`src/rtl/mem_port_arbiter_if.sv`:
```
`default_nettype none
// ---------------------------------------------------------------------------
// mem_port_arbiter_if : IF/MEM requester ports and unified memory-port bundle
// Rev 1.0
// ---------------------------------------------------------------------------
interface mem_port_arbiter_if #(
  parameter int ADDR_W = 32,
  parameter int DATA_W = 32
);
  logic                  if_req;
  logic [ADDR_W-1:0]     if_addr;
  logic [DATA_W-1:0]     if_rdata;
  logic                  if_valid;
  logic                  dm_req;
  logic                  dm_we;
  logic [ADDR_W-1:0]     dm_addr;
  logic [DATA_W-1:0]     dm_wdata;
  logic [DATA_W/8-1:0]   dm_wstrb;
  logic [DATA_W-1:0]     dm_rdata;
  logic                  dm_valid;
  logic                  mem_req;
  logic                  mem_we;
  logic [ADDR_W-1:0]     mem_addr;
  logic [DATA_W-1:0]     mem_wdata;
  logic [DATA_W/8-1:0]   mem_wstrb;
  logic                  mem_ready;
  logic [DATA_W-1:0]     mem_rdata;
  logic                  stall_if;
  logic                  stall_mem;
  logic                  err;

  modport slave (
    input  if_req, if_addr, dm_req, dm_we, dm_addr, dm_wdata, dm_wstrb,
           mem_ready, mem_rdata,
    output if_rdata, if_valid, dm_rdata, dm_valid, mem_req, mem_we, mem_addr,
           mem_wdata, mem_wstrb, stall_if, stall_mem, err
  );

  modport master (
    output if_req, if_addr, dm_req, dm_we, dm_addr, dm_wdata, dm_wstrb,
           mem_ready, mem_rdata,
    input  if_rdata, if_valid, dm_rdata, dm_valid, mem_req, mem_we, mem_addr,
           mem_wdata, mem_wstrb, stall_if, stall_mem, err
  );
endinterface
`default_nettype wire

```
`src/rtl/mem_port_arbiter.sv`:
```
`default_nettype none
// ---------------------------------------------------------------------------
// mem_port_arbiter : shares one memory port between fetch and load/store
// Rev 1.0
// ---------------------------------------------------------------------------
module mem_port_arbiter #(
  parameter int ADDR_W   = 32,
  parameter int DATA_W   = 32,
  parameter int MAX_WAIT = 16
) (
  input  wire logic         clk,
  input  wire logic         rst_n,
  mem_port_arbiter_if.slave bus
);
  localparam int                 c_CNT_W    = (MAX_WAIT > 1) ? $clog2(MAX_WAIT) : 1;
  localparam logic [c_CNT_W-1:0] c_CNT_LAST = c_CNT_W'(MAX_WAIT - 1);
  localparam int                 c_STRB_W   = DATA_W / 8;

  typedef enum logic [1:0] {
    IDLE    = 2'd0,
    IF_WAIT = 2'd1,
    DM_WAIT = 2'd2,
    RESP    = 2'd3
  } state_t;

  typedef enum logic {
    OWN_IF = 1'b0,
    OWN_DM = 1'b1
  } owner_t;

  state_t                r_state;
  state_t                w_state_nxt;
  owner_t                r_owner;
  logic [c_CNT_W-1:0]    r_cnt;
  logic                  w_timeout;

  logic                  r_mem_req;
  logic                  r_mem_we;
  logic [ADDR_W-1:0]     r_mem_addr;
  logic [DATA_W-1:0]     r_mem_wdata;
  logic [c_STRB_W-1:0]   r_mem_wstrb;
  logic [DATA_W-1:0]     r_if_rdata;
  logic [DATA_W-1:0]     r_dm_rdata;
  logic                  r_if_valid;
  logic                  r_dm_valid;
  logic                  r_err;

  // mem_ready takes priority over the timeout on the final wait cycle
  assign w_timeout = ~bus.mem_ready & (r_cnt == c_CNT_LAST);

  always_ff @(posedge clk) begin
    if (!rst_n) begin
      r_state <= IDLE;
    end else begin
      r_state <= w_state_nxt;
    end
  end

  always_comb begin
    w_state_nxt = r_state;
    case (r_state)
      IDLE: begin
        if (bus.dm_req) begin
          w_state_nxt = DM_WAIT;
        end else if (bus.if_req) begin
          w_state_nxt = IF_WAIT;
        end
      end
      IF_WAIT, DM_WAIT: begin
        if (bus.mem_ready || w_timeout) begin
          w_state_nxt = RESP;
        end
      end
      RESP:    w_state_nxt = IDLE;
      default: w_state_nxt = IDLE;
    endcase
  end

  always_ff @(posedge clk) begin
    if (!rst_n) begin
      r_owner     <= OWN_IF;
      r_cnt       <= '0;
      r_mem_req   <= 1'b0;
      r_mem_we    <= 1'b0;
      r_mem_addr  <= '0;
      r_mem_wdata <= '0;
      r_mem_wstrb <= '0;
      r_if_rdata  <= '0;
      r_dm_rdata  <= '0;
      r_if_valid  <= 1'b0;
      r_dm_valid  <= 1'b0;
      r_err       <= 1'b0;
    end else begin
      r_if_valid <= 1'b0;
      r_dm_valid <= 1'b0;
      case (r_state)
        IDLE: begin
          // data side wins ties: the MEM-stage instruction is older
          if (bus.dm_req) begin
            r_owner     <= OWN_DM;
            r_mem_req   <= 1'b1;
            r_mem_we    <= bus.dm_we;
            r_mem_addr  <= bus.dm_addr;
            r_mem_wdata <= bus.dm_wdata;
            r_mem_wstrb <= bus.dm_wstrb;
          end else if (bus.if_req) begin
            r_owner     <= OWN_IF;
            r_mem_req   <= 1'b1;
            r_mem_we    <= 1'b0;
            r_mem_addr  <= bus.if_addr;
            r_mem_wstrb <= '0;
          end
        end
        IF_WAIT, DM_WAIT: begin
          if (bus.mem_ready) begin
            r_mem_req <= 1'b0;
            if (r_owner == OWN_IF) begin
              r_if_rdata <= bus.mem_rdata;
              r_if_valid <= 1'b1;
            end else begin
              if (!r_mem_we) begin
                r_dm_rdata <= bus.mem_rdata;
              end
              r_dm_valid <= 1'b1;
            end
          end else if (w_timeout) begin
            r_mem_req <= 1'b0;
            r_err     <= 1'b1;
            if (r_owner == OWN_IF) begin
              r_if_rdata <= '0;
              r_if_valid <= 1'b1;
            end else begin
              r_dm_rdata <= '0;
              r_dm_valid <= 1'b1;
            end
          end else begin
            r_cnt <= r_cnt + 1'b1;
          end
        end
        RESP: begin
          r_cnt <= '0;
        end
        default: begin
          r_cnt <= '0;
        end
      endcase
    end
  end

  assign bus.mem_req   = r_mem_req;
  assign bus.mem_we    = r_mem_we;
  assign bus.mem_addr  = r_mem_addr;
  assign bus.mem_wdata = r_mem_wdata;
  assign bus.mem_wstrb = r_mem_wstrb;
  assign bus.if_rdata  = r_if_rdata;
  assign bus.dm_rdata  = r_dm_rdata;
  assign bus.if_valid  = r_if_valid;
  assign bus.dm_valid  = r_dm_valid;
  assign bus.err       = r_err;
  assign bus.stall_if  = bus.if_req & ~r_if_valid;
  assign bus.stall_mem = bus.dm_req & ~r_dm_valid;

endmodule
`default_nettype wire

```
`src/flat_wrapper.sv`:
```
// flat-port wrapper written by rule: the top's interface ports become plain ports
module mem_port_arbiter_flat 
#(
  parameter int ADDR_W   = 32,
  parameter int DATA_W   = 32,
  parameter int MAX_WAIT = 16
)
  (clk, rst_n, bus_if_req, bus_if_addr, bus_dm_req, bus_dm_we, bus_dm_addr, bus_dm_wdata, bus_dm_wstrb, bus_mem_ready, bus_mem_rdata, bus_if_rdata, bus_if_valid, bus_dm_rdata, bus_dm_valid, bus_mem_req, bus_mem_we, bus_mem_addr, bus_mem_wdata, bus_mem_wstrb, bus_stall_if, bus_stall_mem, bus_err);
  mem_port_arbiter_if #(.ADDR_W(ADDR_W), .DATA_W(DATA_W)) bus_i ();
  input  wire logic clk;
  input  wire logic rst_n;
  input wire logic [$bits(bus_i.if_req)-1:0] bus_if_req;
  input wire logic [$bits(bus_i.if_addr)-1:0] bus_if_addr;
  input wire logic [$bits(bus_i.dm_req)-1:0] bus_dm_req;
  input wire logic [$bits(bus_i.dm_we)-1:0] bus_dm_we;
  input wire logic [$bits(bus_i.dm_addr)-1:0] bus_dm_addr;
  input wire logic [$bits(bus_i.dm_wdata)-1:0] bus_dm_wdata;
  input wire logic [$bits(bus_i.dm_wstrb)-1:0] bus_dm_wstrb;
  input wire logic [$bits(bus_i.mem_ready)-1:0] bus_mem_ready;
  input wire logic [$bits(bus_i.mem_rdata)-1:0] bus_mem_rdata;
  output wire logic [$bits(bus_i.if_rdata)-1:0] bus_if_rdata;
  output wire logic [$bits(bus_i.if_valid)-1:0] bus_if_valid;
  output wire logic [$bits(bus_i.dm_rdata)-1:0] bus_dm_rdata;
  output wire logic [$bits(bus_i.dm_valid)-1:0] bus_dm_valid;
  output wire logic [$bits(bus_i.mem_req)-1:0] bus_mem_req;
  output wire logic [$bits(bus_i.mem_we)-1:0] bus_mem_we;
  output wire logic [$bits(bus_i.mem_addr)-1:0] bus_mem_addr;
  output wire logic [$bits(bus_i.mem_wdata)-1:0] bus_mem_wdata;
  output wire logic [$bits(bus_i.mem_wstrb)-1:0] bus_mem_wstrb;
  output wire logic [$bits(bus_i.stall_if)-1:0] bus_stall_if;
  output wire logic [$bits(bus_i.stall_mem)-1:0] bus_stall_mem;
  output wire logic [$bits(bus_i.err)-1:0] bus_err;
  assign bus_i.if_req = bus_if_req;
  assign bus_i.if_addr = bus_if_addr;
  assign bus_i.dm_req = bus_dm_req;
  assign bus_i.dm_we = bus_dm_we;
  assign bus_i.dm_addr = bus_dm_addr;
  assign bus_i.dm_wdata = bus_dm_wdata;
  assign bus_i.dm_wstrb = bus_dm_wstrb;
  assign bus_i.mem_ready = bus_mem_ready;
  assign bus_i.mem_rdata = bus_mem_rdata;
  assign bus_if_rdata = bus_i.if_rdata;
  assign bus_if_valid = bus_i.if_valid;
  assign bus_dm_rdata = bus_i.dm_rdata;
  assign bus_dm_valid = bus_i.dm_valid;
  assign bus_mem_req = bus_i.mem_req;
  assign bus_mem_we = bus_i.mem_we;
  assign bus_mem_addr = bus_i.mem_addr;
  assign bus_mem_wdata = bus_i.mem_wdata;
  assign bus_mem_wstrb = bus_i.mem_wstrb;
  assign bus_stall_if = bus_i.stall_if;
  assign bus_stall_mem = bus_i.stall_mem;
  assign bus_err = bus_i.err;
  mem_port_arbiter #(.ADDR_W(ADDR_W), .DATA_W(DATA_W), .MAX_WAIT(MAX_WAIT)) u_core (.clk(clk), .rst_n(rst_n), .bus(bus_i));
endmodule
```
`config.mk`:
```
export PLATFORM = asap7
export DESIGN_NAME = mem_port_arbiter_flat
export DESIGN_NICKNAME = d
export VERILOG_FILES = /design/src/rtl/mem_port_arbiter_if.sv /design/src/rtl/mem_port_arbiter.sv /design/src/flat_wrapper.sv
export SDC_FILE = /design/constraint.sdc
export NUM_CORES = 1
export LEC_CHECK = 0
export BUFFER_PORTS_ARGS = -buffer_cell BUFx2_ASAP7_75t_R
export CORE_MARGIN = 2
export CORE_UTILIZATION = 46
export CORNER = TC
export DETAILED_ROUTE_END_ITERATION = 10
export MAX_ROUTING_LAYER = M5
export PLACE_DENSITY = 0.75
export SYNTH_ARGS = -nofsm -noshare
export SYNTH_HDL_FRONTEND = slang
export SYNTH_SLANG_ARGS = --single-unit
```
`constraint.sdc`:
```
# times in ps, capacitances in fF
create_clock -name clk -period 231 [get_ports clk]
set_input_delay 46.2 -clock clk [delete_from_list [all_inputs] [get_ports clk]]
set_output_delay 46.2 -clock clk [all_outputs]
set_load 3 [all_outputs]
```
Word-level counts from Yosys, hierarchy flattened
Index checks and enable logic that the tools add are counted.
{ "classes": {"n_addsub": 1, "n_mul": 0, "div": 0, "n_lt_le_gt_ge": 0, "n_eq_ne": 10, "shift": 0, "mux": 34, "n_bitwise": 7, "reduce_logical": 16} }
{ "op_table": {"columns": ["op", "n"], "rows": [
  ["32-bit 2-to-1 mux", 11],
  ["4-bit 2-to-1 mux", 4],
  ["1-bit 2-to-1 mux", 13],
  ["3-bit AND reduction", 4],
  ["4-bit case mux with 2 select lines", 1],
  ["2-bit AND reduction", 4],
  ["2-bit nonzero test", 4],
  ["2-bit 2-to-1 mux", 3],
  ["2-bit inequality test, second input constant", 3],
  ["2-bit case mux with 3 select lines", 1],
  ["4-bit by 1-bit adder with 4-bit output, second input constant", 1],
  ["2-bit == test, second input constant", 2],
  ["4-bit == test, second input constant", 1],
  ["1-bit NOT", 4],
  ["4-bit AND reduction", 1],
  ["1-bit bitwise AND", 3],
  ["3-bit by 2-bit inequality test with 1-bit output, second input constant", 1],
  ["3-bit inequality test, second input constant", 1],
  ["2-bit by 1-bit == test with 1-bit output, second input constant", 1],
  ["2-bit logical NOT", 1],
  ["2-bit by 1-bit inequality test with 1-bit output, second input constant", 1],
  ["1-bit case mux with 2 select lines", 1],
  ["2-bit OR reduction", 1],
  ["1-bit logical OR", 1]
]} }
{ "totals": {"reg_bits": 144, "latchBits": 0, "mem_bits_rw": 0, "rom_bits": 0, "out_inout_bits": 139, "elab_cells": 81, "mem_count": 0} }

Depth between registers and ports, before layout
Gate-level depths: netlist (run 1).
{ "depth": {"ltp_word": 5, "depth_mapped": 7} }

Worst setup path after synthesis (run 1)
No wires, ideal clock.
{ "synth_timing": {"path_type": "reg-to-reg", "startpoint": "register u_core.r_cnt[1]", "endpoint": "register u_core.r_dm_rdata[2], in the netlist u_core.bus.dm_rdata[2]", "setup_time_ps": 19.8, "t_arrival_ps": 238.7, "t_required_ps": 211.2, "setup_slack_ps": -27.6, "path_stages_with_launch": 7, "path_buffers": 2, "period_less_slack_ps": 258.6, "cell_sequence": "DFFHQNx1 > OR4x2 > AO21x1 > BUFx6f > NOR2x2 > BUFx3 > AO21x1"} }
{ "synth_via": {"elab_chain_cells": 4} }
{ "synth_rtl": {"columns": ["element", "line", "text"], "rows": [
  ["from (decl)", "mem_port_arbiter.sv:34", "logic [c_CNT_W-1:0] r_cnt;"],
  ["from (signal assigned)", "mem_port_arbiter.sv:137", "r_cnt <= r_cnt + 1'b1;"],
  ["4-bit == test", "mem_port_arbiter.sv:49", "assign w_timeout = ~bus.mem_ready & (r_cnt == c_CNT_LAST);"],
  ["1-bit bitwise AND", "mem_port_arbiter.sv:49", null],
  ["2-bit nonzero test (no line)", null, null],
  ["4-bit AND reduction (no line)", null, null],
  ["to (signal assigned)", "mem_port_arbiter.sv:122", "r_dm_rdata <= bus.mem_rdata;"],
  ["to (decl)", "mem_port_arbiter.sv:43", "logic [DATA_W-1:0] r_dm_rdata;"]
]} }
No other way between the ends.
A chain may end at the register's enable or synchronous reset.

Worst setup path in the final report (run 1)
{ "layout_timing": {"startpoint": "register u_core.r_cnt[3]", "endpoint": "register u_core.r_dm_rdata[22], in the netlist u_core.bus.dm_rdata[22]"} }
The elaborated chain is that of the path after synthesis.

==> results of run 1 <==
## metal layers
layer | global-route usage, % | vias to the layer above | part of all wire, %
M7 | - | - | 0
M6 | - | 0 | 0
M5 | 5.48 | 0 | 8.4
M4 | 4.65 | 170 | 13
M3 | 16.7 | 607 | 42
M2 | 20.1 | 4153 | 36
M1 | - | 3239 | -
## cell families after synthesis
| logic type | after synthesis | synth area share (%) |
|---|---|---|
| compound gates | 213 | 24.2 |
| flops | 144 | 45.4 |
| simple gates | 190 | 18.2 |
| xor+xnor | 1 | 0.173 |
| buf+inv | 205 | 12.1 |
## cells in the final DEF (no fill, tap or decap), drive strengths merged
| cell type | netlist | routed |
|---|---|---|
| AOI21 | 2 | 2 |
| NAND2 | 37 | 37 |
| OAI21 | 3 | 3 |
| OR3 | 3 | 3 |
| AND4 | 1 | 1 |
| DFFHQN | 144 | 144 |
| AND2 | 43 | 43 |
| INV | 145 | 151 |
| OA21 | 4 | 4 |
| AO21 | 101 | 102 |
| AOI22 | 1 | 1 |
| AO211 | 1 | 1 |
| XNOR2 | 1 | 1 |
| CKINVDC | 0 | 1 |
| OR4 | 2 | 2 |
| OR2 | 32 | 32 |
| BUF | 60 | 451 |
| AND3 | 69 | 69 |
| AO32 | 5 | 5 |
| OA211 | 96 | 96 |
| NOR2 | 3 | 3 |
## Yosys cell counts, types with 2 or more instances
cell,count,area (sq um)
OR3x1_ASAP7_75t_R,3,0.262
BUFx6f_ASAP7_75t_R,5,0.729
INVx1_ASAP7_75t_R,145,6.34
OA211x2_ASAP7_75t_R,96,11.2
OA21x2_ASAP7_75t_R,4,0.408
AND3x1_ASAP7_75t_R,69,6.04
AO21x2_ASAP7_75t_R,28,2.86
AOI21x1_ASAP7_75t_R,2,0.233
AO21x1_ASAP7_75t_R,73,6.39
AO32x1_ASAP7_75t_R,5,0.583
BUFx3_ASAP7_75t_R,6,0.525
AND2x2_ASAP7_75t_R,43,3.76
OAI21x1_ASAP7_75t_R,3,0.350
OR2x2_ASAP7_75t_R,32,2.80
NAND2x1_ASAP7_75t_R,37,3.24
NOR2x2_ASAP7_75t_R,2,0.292
BUFx2_ASAP7_75t_R,49,3.57
DFFHQNx1_ASAP7_75t_R,144,42.0
## stage by stage
stage | util (%) | instance area (sq um) | TNS, ps
after floorplan | - | 92.6 | -1610
after global placement | 59.6 | 116 | -584
after detailed placement | 59.6 | 116 | -727
after CTS | 66.0 | 128 | -224
after global routing | 68.0 | 132 | -739
final | 68.0 | 132 | -356
## timing repair
action | CTS | global route
hold buffers | 65 | 5
gates resized for setup | 30 | 34
gates cloned | 6 | 3
pin swaps | 28 | 12
endpoints found under the setup margin | 69 | 152
setup buffers | 1 | 28
endpoints found under the hold margin | 68 | 5
## flip-flops by register name (all words and copies together) (netlist names), 2 cells and up
signal / cells
u_core.bus.dm_rdata: 32
u_core.bus.if_rdata: 32
u_core.bus.mem_addr: 32
u_core.bus.mem_wdata: 32
u_core.bus.mem_wstrb: 4
u_core.r_cnt: 4
u_core.r_state: 2
## worst max path at each step
stage                         endpoint             from  cells after the start  slack [ps]
2_1_floorplan   u_core.bus.dm_rdata[2]  u_core.r_cnt[1]                      6         -28
3_3_place_gp    u_core.bus.dm_rdata[6]  u_core.r_cnt[0]                      5         -21
3_5_place_dp   u_core.bus.dm_rdata[16]  u_core.r_cnt[3]                      5         -23
4_1_cts        u_core.bus.dm_rdata[18]  u_core.r_cnt[3]                      5          -6
5_1_grt         u_core.bus.if_rdata[3]  u_core.r_cnt[3]                      6         -13
6_report       u_core.bus.dm_rdata[22]  u_core.r_cnt[3]                      5          -9
## power by group through the flow
stage | registers [mW] | logic, mW | clock network, mW
floorplan | 0.983 | 0.577 | 0
global placement | 0.984 | 0.795 | 0
detailed placement | 0.985 | 0.798 | 0
CTS | 0.961 | 0.860 | 0.838
global route | 0.959 | 0.982 | 0.860
finish | 0.956 | 0.941 | 0.831
## worst reg2reg max path: cells and delay by family (launching register included)
kind / cells / stage delay, ps
AO/OA/AOI/OAI: 3 / 99
flip-flops: 1 / 54
AND/OR/NAND/NOR: 1 / 53
buffers and inverters: 1 / 27
## area by class of cell
type,instances,area [sq um]
clock buffer,24,5.51
clock inverter,7,0.846
fill,1008,62.2
inverter,145,6.37
multi-input combinational,405,39.7
sequential,144,42.0
tap,102,2.97
timing repair buffer,427,34.6
==> report_table.html, run 1 <==
<table>
<tr><th>Metric</th><th>Value</th></tr>
<tr><th colspan="2">Outcome</th></tr>
<tr><td>Run status</td><td>complete, but fails checks</td></tr>
<tr><td>Violated checks</td><td>negative setup slack</td></tr>
<tr><th colspan="2">Critical path</th></tr>
<tr><td>Crit-path leading delay family</td><td>compound AO/OA/AOI/OAI gates</td></tr>
<tr><td>Category of the worst setup path launch point</td><td>flip-flop</td></tr>
<tr><td>Critical-path cell list</td><td>OR4x2 &gt; AO21x2 &gt; BUFx6f &gt; OA211x2 &gt; AO21x2</td></tr>
<tr><td>Slowest cell delay on critical path</td><td>55 ps</td></tr>
<tr><td>Most frequent cell on the critical path</td><td>AO21x2_ASAP7_75t_R</td></tr>
<tr><td>Worst reg2reg path depth</td><td>5</td></tr>
<tr><td>End of the worst register-to-register path</td><td>u_core.bus.dm_rdata[22]</td></tr>
<tr><td>Standard cell with the maximum stage delay on the critical path</td><td>DFFHQNx1_ASAP7_75t_R</td></tr>
<tr><td>Critical register-to-register path startpoint</td><td>u_core.r_cnt[3]</td></tr>
<tr><td>Arrival time at the worst endpoint</td><td>317 ps</td></tr>
<tr><td>Required time of the critical path</td><td>308 ps</td></tr>
<tr><td>Reg-to-reg setup timing slack</td><td>-9 ps</td></tr>
<tr><td>Type of element capturing the critical path</td><td>flip-flop</td></tr>
<tr><td>Number of buffers and inverters on the critical path</td><td>1</td></tr>
<tr><td>Critical Setup Path Class</td><td>reg -&gt; reg</td></tr>
<tr><td>Max FO, Critical Path</td><td>6</td></tr>
<tr><th colspan="2">Placed design</th></tr>
<tr><td>Half-perimeter wire length after detailed placement</td><td>1970 microns</td></tr>
<tr><td>Count of buffers from port buffering</td><td>276</td></tr>
<tr><td>Number of placed instances, taps included</td><td>around 1.1k</td></tr>
<tr><td>Setup slack at placement</td><td>-23.3 ps</td></tr>
<tr><td>Routability Congestion</td><td>0.604</td></tr>
<tr><th colspan="2">Die</th></tr>
<tr><td>Full die area</td><td>331 sq um</td></tr>
<tr><td>Ports</td><td>277</td></tr>
<tr><td>Area of the core</td><td>194 sq um</td></tr>
<tr><td>Chip Width</td><td>~18 microns</td></tr>
<tr><td>Effective utilization at floorplan</td><td>between 40% and 50%</td></tr>
<tr><td>Number of placement rows</td><td>51</td></tr>
<tr><td>Overall die height</td><td>18.2 microns</td></tr>
<tr><th colspan="2">Timing</th></tr>
<tr><td>Slew HR</td><td>56.0%</td></tr>
<tr><td># setup viols final</td><td>73</td></tr>
<tr><td>Worst-Margin Slew</td><td>141 ps</td></tr>
<tr><td>Final setup slack of the worst path</td><td>-8.71 ps</td></tr>
<tr><td>Number of max-slew violations in the final report</td><td>0</td></tr>
<tr><td>Hold Fails Final Rpt</td><td>0</td></tr>
<tr><td>Unrepaired setup endpoints after global routing</td><td>true</td></tr>
<tr><td>Skew final</td><td>4.17 ps</td></tr>
<tr><td>Upper clock frequency limit</td><td>4.17 GHz</td></tr>
<tr><td>Worst hold slack</td><td>10.4 ps</td></tr>
<tr><td>Fin crit period</td><td>approximately 240 ps</td></tr>
<tr><td>Fin crit share</td><td>104%</td></tr>
<tr><th colspan="2">Cells and area</th></tr>
<tr><td>Layout-stage area growth over the synthesis result</td><td>42.6%</td></tr>
<tr><td>Number of non-filler instances in the completed layout</td><td>1254</td></tr>
<tr><td>Diode count</td><td>0</td></tr>
<tr><td>Share of final-layout standard cells stronger than drive strength 1</td><td>58.4%</td></tr>
<tr><td>Final Net Count</td><td>1278</td></tr>
<tr><th colspan="2">Global routing</th></tr>
<tr><td>Overall track demand over capacity in global routing</td><td>12.3%</td></tr>
<tr><td>Number of global-route vias before repair</td><td>7525</td></tr>
<tr><td>Overflow left after global routing</td><td>0</td></tr>
<tr><td>Maximum number of pins on one net before global-route repair</td><td>81</td></tr>
<tr><td>Global-route wire length before repair</td><td>3940 microns</td></tr>
<tr><th colspan="2">Hold path</th></tr>
<tr><td>Worst Hold Class</td><td>in -&gt; reg</td></tr>
<tr><td>Hold-critical path endpoint</td><td>u_core.bus.mem_wdata[5]</td></tr>
<tr><td>Startpoint of the worst hold path</td><td>bus_dm_wdata[5]</td></tr>
<tr><td>Cell depth of the worst min-delay path</td><td>3</td></tr>
<tr><th colspan="2">Clocking</th></tr>
<tr><td>H-tree levels</td><td>4</td></tr>
<tr><td>Insertion delay to the later sink of the worst-skew pair</td><td>83 ps</td></tr>
<tr><td>CTS tree</td><td>done</td></tr>
<tr><td>Clock root buffer</td><td>BUFx4_ASAP7_75t_R</td></tr>
<tr><td>Maximum root-to-sink buffer count</td><td>2</td></tr>
<tr><td>Clock slew at reported path FFs</td><td>16 ps</td></tr>
<tr><td>Num CTS Buffers</td><td>17</td></tr>
<tr><td>Clock sink count</td><td>144</td></tr>
<tr><th colspan="2">Yosys</th></tr>
<tr><td>Netlist area before placement</td><td>roughly 90 sq um</td></tr>
<tr><td>Netlist cell types</td><td>25</td></tr>
<tr><td>Synthesized instance count</td><td>753</td></tr>
<tr><td>Register bit total from synthesis</td><td>144</td></tr>
<tr><td>Primary FF master, synth</td><td>DFFHQNx1_ASAP7_75t_R</td></tr>
<tr><td>Yosys Warn Count</td><td>1</td></tr>
<tr><td>Nets in the synthesized netlist</td><td>891</td></tr>
<tr><td>Average size of a mapped cell</td><td>0.123 sq um</td></tr>
<tr><td>Async S/R FF share, synth</td><td>0%</td></tr>
<tr><td>Register area share after synthesis</td><td>45.4%</td></tr>
<tr><th colspan="2">Drt</th></tr>
<tr><td>Average wire per cell in the routed design</td><td>2.16 microns</td></tr>
<tr><td>ANT nets after route</td><td>0</td></tr>
<tr><td>DR WL M3</td><td>1150 microns</td></tr>
<tr><td>M4 routed WL</td><td>352 microns</td></tr>
<tr><td>Pre-Repair DR Iteration Count</td><td>4</td></tr>
<tr><td>Overall via count from detail_route</td><td>8169</td></tr>
<tr><td>M2 wire length</td><td>~980 microns</td></tr>
<tr><td>DRC errors left</td><td>0</td></tr>
<tr><td>Via count normalized by instance count</td><td>between 6 and 7</td></tr>
<tr><td>First-iteration detailed-routing DRC count</td><td>roughly 230</td></tr>
<tr><td>Routed wire length</td><td>roughly 2700 microns</td></tr>
<tr><th colspan="2">Pwr</th></tr>
<tr><td>Worst vdd ir</td><td>6.85 mV</td></tr>
<tr><td>Logic pwr share</td><td>about a third</td></tr>
<tr><td>Power after layout</td><td>2.73 mW</td></tr>
<tr><td>Leakage Power</td><td>134 nW</td></tr>
<tr><td>Net switching share of the total power</td><td>29.7%</td></tr>
<tr><td>Switching power</td><td>approximately 0.81 mW</td></tr>
<tr><td>Power Dens Cells</td><td>20700 nW/um^2</td></tr>
<tr><td>Clock network fraction of total power</td><td>~30%</td></tr>
<tr><td>Flop pwr share</td><td>35.1%</td></tr>
<tr><td>Cell-internal power</td><td>1.92 mW</td></tr>
<tr><th colspan="2">Flow run</th></tr>
<tr><td>Max Cap Viol</td><td>0</td></tr>
</table>
Note: power is estimated with default switching activity, not from simulation.
==> run 2, diff against run 1 <==
SETUP_SLACK_MARGIN = 50.0   (was unset)
==> report_table.html, run 2 (synthesized netlist as in run 1, its figures left out) <==
<table>
<tr><th>Metric</th><th>Value</th></tr>
<tr><th colspan="2">Outcome</th></tr>
<tr><td>Run status</td><td>complete, but fails checks</td></tr>
<tr><td>Violated checks</td><td>negative setup slack</td></tr>
<tr><th colspan="2">Die</th></tr>
<tr><td>Chip Width</td><td>18.2 microns (unchanged)</td></tr>
<tr><td>Ports</td><td>277 (unchanged)</td></tr>
<tr><td>Overall die height</td><td>18.2 microns (unchanged)</td></tr>
<tr><td>Effective utilization at floorplan</td><td>47.7% (unchanged)</td></tr>
<tr><td>Full die area</td><td>331 sq um (unchanged)</td></tr>
<tr><td>Area of the core</td><td>194 sq um (unchanged)</td></tr>
<tr><td>Number of placement rows</td><td>51 (unchanged)</td></tr>
<tr><th colspan="2">Cells and area</th></tr>
<tr><td>Most common library cell in the layout ignoring fill and taps</td><td>BUFx3_ASAP7_75t_R</td></tr>
<tr><td>Final design area excluding fillers</td><td>142 sq um (+7.8%)</td></tr>
<tr><td>Leading cell types in the layout, fill and taps excluded</td><td>BUFx3_ASAP7_75t_R, BUFx2_ASAP7_75t_R, DFFHQNx1_ASAP7_75t_R</td></tr>
<tr><td>Diode count</td><td>0 (unchanged)</td></tr>
<tr><td>Layout-stage area growth over the synthesis result</td><td>53.7%</td></tr>
<tr><td>Final Net Count</td><td>1337 (+4.6%)</td></tr>
<tr><td>Share of final-layout standard cells stronger than drive strength 1</td><td>62.1% (+3.7 points)</td></tr>
<tr><th colspan="2">Placed design</th></tr>
<tr><td>Standard cell area after detailed placement</td><td>116 sq um (+0.10%)</td></tr>
<tr><td>Count of buffers from port buffering</td><td>276 (unchanged)</td></tr>
<tr><td>Routability Congestion</td><td>0.609 (+0.74%)</td></tr>
<tr><td>Half-perimeter wire length after detailed placement</td><td>1980 microns (+0.43%)</td></tr>
<tr><th colspan="2">Timing</th></tr>
<tr><td>Fin crit period</td><td>243 ps (+3.05 ps)</td></tr>
<tr><td>Fin crit share</td><td>105% (+1.3 points)</td></tr>
<tr><td>Number of max-slew violations in the final report</td><td>0 (unchanged)</td></tr>
<tr><td>Hold Fails Final Rpt</td><td>0 (unchanged)</td></tr>
<tr><td>Unrepaired setup endpoints after global routing</td><td>true</td></tr>
<tr><td>Slew HR</td><td>77.7% (+22 points)</td></tr>
<tr><td>Worst hold slack</td><td>4.43 ps (-5.97 ps)</td></tr>
<tr><td>Upper clock frequency limit</td><td>4.12 GHz (-1.3%)</td></tr>
<tr><td>Final setup slack of the worst path</td><td>-11.8 ps (-3.05 ps)</td></tr>
<tr><td># setup viols final</td><td>66 (-9.6%)</td></tr>
<tr><td>Worst-Margin Slew</td><td>71.3 ps (-69.4 ps)</td></tr>
<tr><td>Skew final</td><td>4.40 ps (+0.232 ps)</td></tr>
<tr><th colspan="2">Drt</th></tr>
<tr><td>Pre-Repair DR Iteration Count</td><td>4 (unchanged)</td></tr>
<tr><td>DR WL M3</td><td>1310 microns (+14%)</td></tr>
<tr><td>DRC errors left</td><td>0 (unchanged)</td></tr>
<tr><td>Routed wire length</td><td>2970 microns (+9.8%)</td></tr>
<tr><td>Overall via count from detail_route</td><td>8678 (+6.2%)</td></tr>
<tr><td>First-iteration detailed-routing DRC count</td><td>218 (-4.0%)</td></tr>
<tr><td>Top layer used by detailed routing</td><td>M5</td></tr>
<tr><td>M4 routed WL</td><td>450 microns (+28%)</td></tr>
<tr><td>Average wire per cell in the routed design</td><td>2.26 microns (+4.8%)</td></tr>
<tr><td>Via count normalized by instance count</td><td>6.60 (+1.4%)</td></tr>
<tr><td>M2 wire length</td><td>1040 microns (+6.3%)</td></tr>
<tr><td>ANT nets after route</td><td>0 (unchanged)</td></tr>
<tr><th colspan="2">Clocking</th></tr>
<tr><td>Clock root buffer</td><td>BUFx4_ASAP7_75t_R</td></tr>
<tr><td>Clock sink count</td><td>144 (unchanged)</td></tr>
<tr><td>CTS tree</td><td>done</td></tr>
<tr><td>Num CTS Buffers</td><td>17 (unchanged)</td></tr>
<tr><td>Maximum root-to-sink buffer count</td><td>2 (unchanged)</td></tr>
<tr><td>Clock slew at reported path FFs</td><td>15 ps (about the same)</td></tr>
<tr><td>H-tree levels</td><td>4 (unchanged)</td></tr>
<tr><td>Insertion delay to the later sink of the worst-skew pair</td><td>83 ps (about the same)</td></tr>
<tr><th colspan="2">Critical path</th></tr>
<tr><td>Standard cell with the maximum stage delay on the critical path</td><td>DFFHQNx1_ASAP7_75t_R</td></tr>
<tr><td>Arrival time at the worst endpoint</td><td>319 ps (+2 ps)</td></tr>
<tr><td>Slowest cell delay on critical path</td><td>54 ps (about the same)</td></tr>
<tr><td>Required time of the critical path</td><td>307 ps (about the same)</td></tr>
<tr><td>Max FO, Critical Path</td><td>24 (+18)</td></tr>
<tr><td>Critical Setup Path Class</td><td>reg -&gt; reg</td></tr>
<tr><td>Category of the worst setup path launch point</td><td>flip-flop</td></tr>
<tr><td>Type of element capturing the critical path</td><td>flip-flop</td></tr>
<tr><td>Critical-path cell list</td><td>OR4x2 &gt; AO21x1 &gt; BUFx5 &gt; OA211x2 &gt; AO21x2</td></tr>
<tr><th colspan="2">Hold path</th></tr>
<tr><td>Worst Hold Class</td><td>in -&gt; reg</td></tr>
<tr><th colspan="2">Flow run</th></tr>
<tr><td>Max Cap Viol</td><td>0 (unchanged)</td></tr>
<tr><th colspan="2">Pwr</th></tr>
<tr><td>Worst vdd ir</td><td>7.71 mV (+13%)</td></tr>
<tr><td>Leakage Power</td><td>155 nW (+15%)</td></tr>
<tr><td>Power Dens Cells</td><td>21200 nW/um^2 (+2.4%)</td></tr>
<tr><th colspan="2">Global routing</th></tr>
<tr><td>Maximum number of pins on one net before global-route repair</td><td>37 (-54%)</td></tr>
<tr><td>Global-route wire length before repair</td><td>4340 microns (+10%)</td></tr>
<tr><td>Overall track demand over capacity in global routing</td><td>13.6% (+1.3 points)</td></tr>
<tr><td>Number of global-route vias before repair</td><td>7963 (+5.8%)</td></tr>
<tr><td>Overflow left after global routing</td><td>0 (unchanged)</td></tr>
</table>
[run 2: cell type report]
class | count | area, sq um
clock buffers | 28 | 6.24
multi-input cells | 408 | 41.6
clock inverters | 4 | 0.452
fillers | 887 | 51.8
flip-flops and latches | 144 | 42.0
well taps | 102 | 2.97
inverters | 145 | 6.37
repair buffers | 483 | 42.6
[run 2: critical path, delay by kind of cell, from the launching register on]
kind | cells | cell delay, ps
AOI/OAI and AO/OA | 3 | 91
DFF | 1 | 54
and+or+nand+nor | 1 | 50
buffers and inverters | 1 | 37
[run 2: path summary, 6_finish.rpt]
| path | slack, ps | cells after the start | startpoint | to |
|---|---|---|---|---|
| max | -12 | 5 | u_core.r_cnt[0] | u_core.bus.dm_rdata[5] |
| min | 4 | 3 | bus_dm_wstrb[3] | u_core.bus.mem_wstrb[3] |
| max reg2reg | -12 | 5 | u_core.r_cnt[0] | u_core.bus.dm_rdata[5] |
| min reg2reg | 66 | 2 | u_core.r_cnt[3] | u_core.r_cnt[3] |
[run 2: routing by layer]
| metal | GRT usage [%] | vias to the layer above |
|---|---|---|
| M2 | 22.4 | 4472 |
| M4 | 5.85 | 152 |
| M3 | 19.5 | 690 |
| M7 | - | - |
| M1 | - | 3364 |
| M5 | 3.62 | 0 |
| M6 | - | 0 |
[run 2: report_power, final]
group,leakage (nW),switching (mW),internal [mW]
clock,10.1,0.310,0.578
combinational,112,0.532,0.637
sequential,32.1,0.0414,0.914
[run 2: what timing repair did]
item                                    4_1_cts  5_1_grt
endpoints found under the setup margin      283      283
setup buffers                                57       32
pin swaps                                    41       28
cloned                                       18        0
hold endpoints to repair                     70        1
hold buffers                                 63        1
gates resized for setup                     206       10
[run 2: metrics by stage]
stage               worst slack [ps]  std cells  total power, mW  utilization, %  TNS, ps
global placement               -5.98       1111             1.79            59.6     -171
global route                   -18.7       1314             3.09            73.3    -1021
detailed placement             -7.92       1111             1.79            59.6     -318
finish                         -11.8       1314             3.01            73.3     -541
floorplan                      -27.6        753             1.59               -    -1610
CTS                            -6.73       1281             2.96            71.5     -291
==> run 3, diff against run 2 <==
ABC_AREA = 1   (was unset)
CORE_UTILIZATION = 47   (was 46)
==> report_table.html, run 3 <==
<table>
<tr><th>Metric</th><th>Value</th></tr>
<tr><th colspan="2">Yosys</th></tr>
<tr><td>Netlist area before placement</td><td>102 sq um (+9.8%)</td></tr>
<tr><td>Register area share after synthesis</td><td>41.4% (-4.0 points)</td></tr>
<tr><td>Async S/R FF share, synth</td><td>0% (unchanged)</td></tr>
<tr><td>Netlist cell types</td><td>22 (-12%)</td></tr>
<tr><td>Yosys Warn Count</td><td>1 (unchanged)</td></tr>
<tr><td>Register bit total from synthesis</td><td>144 (unchanged)</td></tr>
<tr><td>Yosys top cell area share</td><td>41.4% (-4.0 points)</td></tr>
<tr><td>Dominant cells by area after synthesis</td><td>DFFHQNx1_ASAP7_75t_R, OA21x2_ASAP7_75t_R, AND2x2_ASAP7_75t_R, INVx1_ASAP7_75t_R, NAND2x1_ASAP7_75t_R</td></tr>
<tr><td>Primary FF master, synth</td><td>DFFHQNx1_ASAP7_75t_R</td></tr>
<tr><td>Post-synth top area cell</td><td>DFFHQNx1_ASAP7_75t_R</td></tr>
<tr><td>Average size of a mapped cell</td><td>0.122 sq um (-0.31%)</td></tr>
<tr><td>Leading post-synthesis cells by instance count</td><td>DFFHQNx1_ASAP7_75t_R, INVx1_ASAP7_75t_R, OA21x2_ASAP7_75t_R</td></tr>
<tr><td>Nets in the synthesized netlist</td><td>967 (+8.5%)</td></tr>
<tr><td>Synthesized instance count</td><td>829 (+10%)</td></tr>
<tr><th colspan="2">Cells and area</th></tr>
<tr><td>Diode count</td><td>0 (unchanged)</td></tr>
<tr><td>Share of final-layout standard cells stronger than drive strength 1</td><td>66.4% (+4.3 points)</td></tr>
<tr><td>Final design area excluding fillers</td><td>162 sq um (+14%)</td></tr>
<tr><td>Layout-stage area growth over the synthesis result</td><td>60.0%</td></tr>
<tr><td>Leading cell types in the layout, fill and taps excluded</td><td>BUFx3_ASAP7_75t_R, BUFx2_ASAP7_75t_R, DFFHQNx1_ASAP7_75t_R</td></tr>
<tr><td>Most common library cell in the layout ignoring fill and taps</td><td>BUFx3_ASAP7_75t_R</td></tr>
<tr><td>Final Net Count</td><td>1522 (+14%)</td></tr>
<tr><td>Final Util</td><td>77.6% (+4.3 points)</td></tr>
<tr><td>Number of non-filler instances in the completed layout</td><td>1503 (+14%)</td></tr>
<tr><th colspan="2">Pwr</th></tr>
<tr><td>Leakage Power</td><td>183 nW (+18%)</td></tr>
<tr><td>Net switching share of the total power</td><td>35.2% (+5.8 points)</td></tr>
<tr><td>Clock network fraction of total power</td><td>18.0% (-12 points)</td></tr>
<tr><td>Worst vdd ir</td><td>9.64 mV (+25%)</td></tr>
<tr><td>Power Dens Cells</td><td>24600 nW/um^2 (+16%)</td></tr>
<tr><td>Cell-internal power</td><td>2.59 mW (+22%)</td></tr>
<tr><td>Switching power</td><td>1.41 mW (+59%)</td></tr>
<tr><td>Logic pwr share</td><td>54.1% (+15 points)</td></tr>
<tr><td>Flop pwr share</td><td>27.9% (-3.8 points)</td></tr>
<tr><th colspan="2">Clocking</th></tr>
<tr><td>H-tree levels</td><td>4 (unchanged)</td></tr>
<tr><td>Clock sink count</td><td>144 (unchanged)</td></tr>
<tr><td>Num CTS Buffers</td><td>17 (unchanged)</td></tr>
<tr><td>Clock root buffer</td><td>BUFx4_ASAP7_75t_R</td></tr>
<tr><td>CTS tree</td><td>done</td></tr>
<tr><td>Clock slew at reported path FFs</td><td>18 ps (+2 ps)</td></tr>
<tr><td>Maximum root-to-sink buffer count</td><td>2 (unchanged)</td></tr>
<tr><td>Insertion delay to the later sink of the worst-skew pair</td><td>84 ps (about the same)</td></tr>
<tr><th colspan="2">Critical path</th></tr>
<tr><td>Required time of the critical path</td><td>301 ps (-6 ps)</td></tr>
<tr><td>Worst reg2reg path depth</td><td>6 (+1)</td></tr>
<tr><td>Arrival time at the worst endpoint</td><td>312 ps (-7 ps)</td></tr>
<tr><td>Category of the worst setup path launch point</td><td>flip-flop</td></tr>
<tr><td>Worst setup startpoint</td><td>u_core.r_state[0]</td></tr>
<tr><td>Critical register-to-register path startpoint</td><td>u_core.r_state[0]</td></tr>
<tr><td>Type of element capturing the critical path</td><td>flip-flop</td></tr>
<tr><td>Endpoint of the most critical setup path</td><td>u_core.bus.dm_rdata[0]</td></tr>
<tr><td>Max FO, Critical Path</td><td>10 (-58%)</td></tr>
<tr><td>End of the worst register-to-register path</td><td>u_core.bus.dm_rdata[0]</td></tr>
<tr><td>Critical Setup Path Class</td><td>reg -&gt; reg</td></tr>
<tr><td>Reg-to-reg setup timing slack</td><td>-11 ps (about the same)</td></tr>
<tr><th colspan="2">Drt</th></tr>
<tr><td>Pre-Repair DR Iteration Count</td><td>6 (+2)</td></tr>
<tr><td>Overall via count from detail_route</td><td>9684 (+12%)</td></tr>
<tr><td>First-iteration detailed-routing DRC count</td><td>148 (-32%)</td></tr>
<tr><td>DRC errors left</td><td>0 (unchanged)</td></tr>
<tr><td>Routed wire length</td><td>3350 microns (+13%)</td></tr>
<tr><td>ANT nets after route</td><td>0 (unchanged)</td></tr>
<tr><td>Via count normalized by instance count</td><td>6.44 (-2.4%)</td></tr>
<tr><td>Average wire per cell in the routed design</td><td>2.23 microns (-1.4%)</td></tr>
<tr><th colspan="2">Die</th></tr>
<tr><td>Chip Width</td><td>18.7 microns (+2.8%)</td></tr>
<tr><td>Ports</td><td>277 (unchanged)</td></tr>
<tr><td>Area of the core</td><td>209 sq um (+7.9%)</td></tr>
<tr><td>Overall die height</td><td>18.7 microns (+2.8%)</td></tr>
<tr><td>Full die area</td><td>350 sq um (+5.8%)</td></tr>
<tr><td>Effective utilization at floorplan</td><td>48.5% (+0.82 points)</td></tr>
<tr><td>Number of placement rows</td><td>53 (+3.9%)</td></tr>
<tr><th colspan="2">Timing</th></tr>
<tr><td># setup viols final</td><td>47 (-29%)</td></tr>
<tr><td>Unrepaired setup endpoints after global routing</td><td>true</td></tr>
<tr><td>Worst hold slack</td><td>2.75 ps (-1.68 ps)</td></tr>
<tr><td>Upper clock frequency limit</td><td>4.13 GHz (+0.25%)</td></tr>
<tr><td>Fin crit share</td><td>105% (-0.26 points)</td></tr>
<tr><td>Number of max-slew violations in the final report</td><td>0 (unchanged)</td></tr>
<tr><td>Hold Fails Final Rpt</td><td>0 (unchanged)</td></tr>
<tr><td>Fin crit period</td><td>242 ps (-0.601 ps)</td></tr>
<tr><td>Worst-Margin Slew</td><td>101 ps (+29.9 ps)</td></tr>
<tr><td>Final setup slack of the worst path</td><td>-11.2 ps (+0.601 ps)</td></tr>
<tr><td>Skew final</td><td>5.09 ps (+0.689 ps)</td></tr>
<tr><td>Slew HR</td><td>68.4% (-9.3 points)</td></tr>
<tr><th colspan="2">Placed design</th></tr>
<tr><td>Routability Congestion</td><td>0.609 (about the same)</td></tr>
<tr><td>Standard cell area after detailed placement</td><td>125 sq um (+8.0%)</td></tr>
<tr><td>Count of buffers from port buffering</td><td>276 (unchanged)</td></tr>
<tr><td>Number of placed instances, taps included</td><td>1187 (+6.8%)</td></tr>
<tr><td>Half-perimeter wire length after detailed placement</td><td>2000 microns (+1.1%)</td></tr>
<tr><th colspan="2">Global routing</th></tr>
<tr><td>Overflow left after global routing</td><td>0 (unchanged)</td></tr>
<tr><td>Global-route wire length before repair</td><td>4610 microns (+6.4%)</td></tr>
<tr><td>Maximum number of pins on one net before global-route repair</td><td>65 (+76%)</td></tr>
<tr><td>Overall track demand over capacity in global routing</td><td>13.6% (+0.014 points)</td></tr>
<tr><td>Number of global-route vias before repair</td><td>8696 (+9.2%)</td></tr>
<tr><th colspan="2">Outcome</th></tr>
<tr><td>Violated checks</td><td>negative setup slack</td></tr>
<tr><td>Run status</td><td>complete, but fails checks</td></tr>
<tr><th colspan="2">Flow run</th></tr>
<tr><td>Max Cap Viol</td><td>0 (unchanged)</td></tr>
<tr><th colspan="2">Hold path</th></tr>
<tr><td>Startpoint of the worst hold path</td><td>bus_mem_rdata[24]</td></tr>
<tr><td>Worst Hold Class</td><td>in -&gt; reg</td></tr>
</table>
[run 3: cell count changes in the layout (fill, tap and decap cells not counted), moves of 24 or more]
cell and delta:
AOI21x1_ASAP7_75t_R +27, BUFx2_ASAP7_75t_R +28, BUFx6f_ASAP7_75t_R +35, AND2x2_ASAP7_75t_R +40, AO21x1_ASAP7_75t_R -39, BUFx3_ASAP7_75t_R +51
AND4x1_ASAP7_75t_R +31, OA211x2_ASAP7_75t_R -64, NAND2x1_ASAP7_75t_R +26, NAND3x1_ASAP7_75t_R +24, AND3x1_ASAP7_75t_R -64, OA21x2_ASAP7_75t_R +126
AO21x2_ASAP7_75t_R -28, OR2x2_ASAP7_75t_R -31
[run 3: layout make-up]
cell class | instances | area, sq um
multi-input combinational | 479 | 50.8
inverter | 144 | 6.58
fill | 871 | 46.9
clock inverter | 10 | 0.904
tap | 106 | 3.09
sequential | 144 | 42.0
clock buffer | 22 | 4.27
timing repair buffer | 598 | 54.9
[run 3: worst min-delay path by stage]
| stage | cells after the start | endpoint | slack (ps) |
|---|---|---|---|
| after floorplan | 1 | u_core.r_cnt[2] | 57 |
| after global placement | 3 | u_core.bus.mem_req | 64 |
| after detailed placement | 3 | u_core.bus.mem_req | 64 |
| after CTS | 3 | u_core.bus.mem_wdata[24] | 0.07 |
| after global routing | 3 | u_core.bus.if_rdata[24] | -0.09 |
| final | 3 | u_core.bus.if_rdata[24] | 3 |
[run 3: cells by family after synthesis]
kind of cell	Yosys count	share of synthesized area (%)
AOI/OAI and AO/OA	244	25.3
xor gates and xnor gates	1	0.158
DFF	144	41.4
buffers and inverters	210	11.0
and+or+nand+nor	230	22.2
[run 3: power by group through the flow]
stage	Clock, mW	Combinational, mW	Sequential (mW)
after floorplan	0	1.16	1.14
after global placement	0	1.45	1.14
after detailed placement	0	1.46	1.14
after CTS	0.722	2.00	1.11
after global routing	0.743	2.24	1.12
final	0.719	2.16	1.11
[run 3: critical path, cell delays in order (launching register included)]
cell and delay [ps]:
DFFHQNx1_ASAP7_75t_R 57, XOR2x2_ASAP7_75t_R 43, OA21x2_ASAP7_75t_R 32, NAND2x2_ASAP7_75t_R 25
BUFx6f_ASAP7_75t_R 31, AND2x2_ASAP7_75t_R 24, NOR2x1_ASAP7_75t_R 11
[run 3: per-layer routing]
layer  routed length, microns  GRT usage, %
M2                       1110          21.6
M3                       1560          19.3
M7                          0             -
M5                        201          4.63
M4                        479          6.01
M6                          0             -
[run 3: timing repair]
action | in CTS | in global routing
endpoints found under the setup margin | 282 | 283
pin swaps | 129 | 53
resized for setup | 272 | 25
setup buffers | 96 | 72
gates cloned | 26 | 1
endpoints found under the hold margin | 40 | 33
hold buffers | 58 | 31
[run 3: stage by stage]
step                setup WS [ps]  TNS (ps)  power (mW)
floorplan                   -40.8     -1438        2.30
global placement            -3.93     -3.93        2.59
detailed placement          -5.09     -6.96        2.60
CTS                         -7.12     -88.4        3.83
global route                -18.3      -771        4.10
finish                      -11.2      -171        4.00
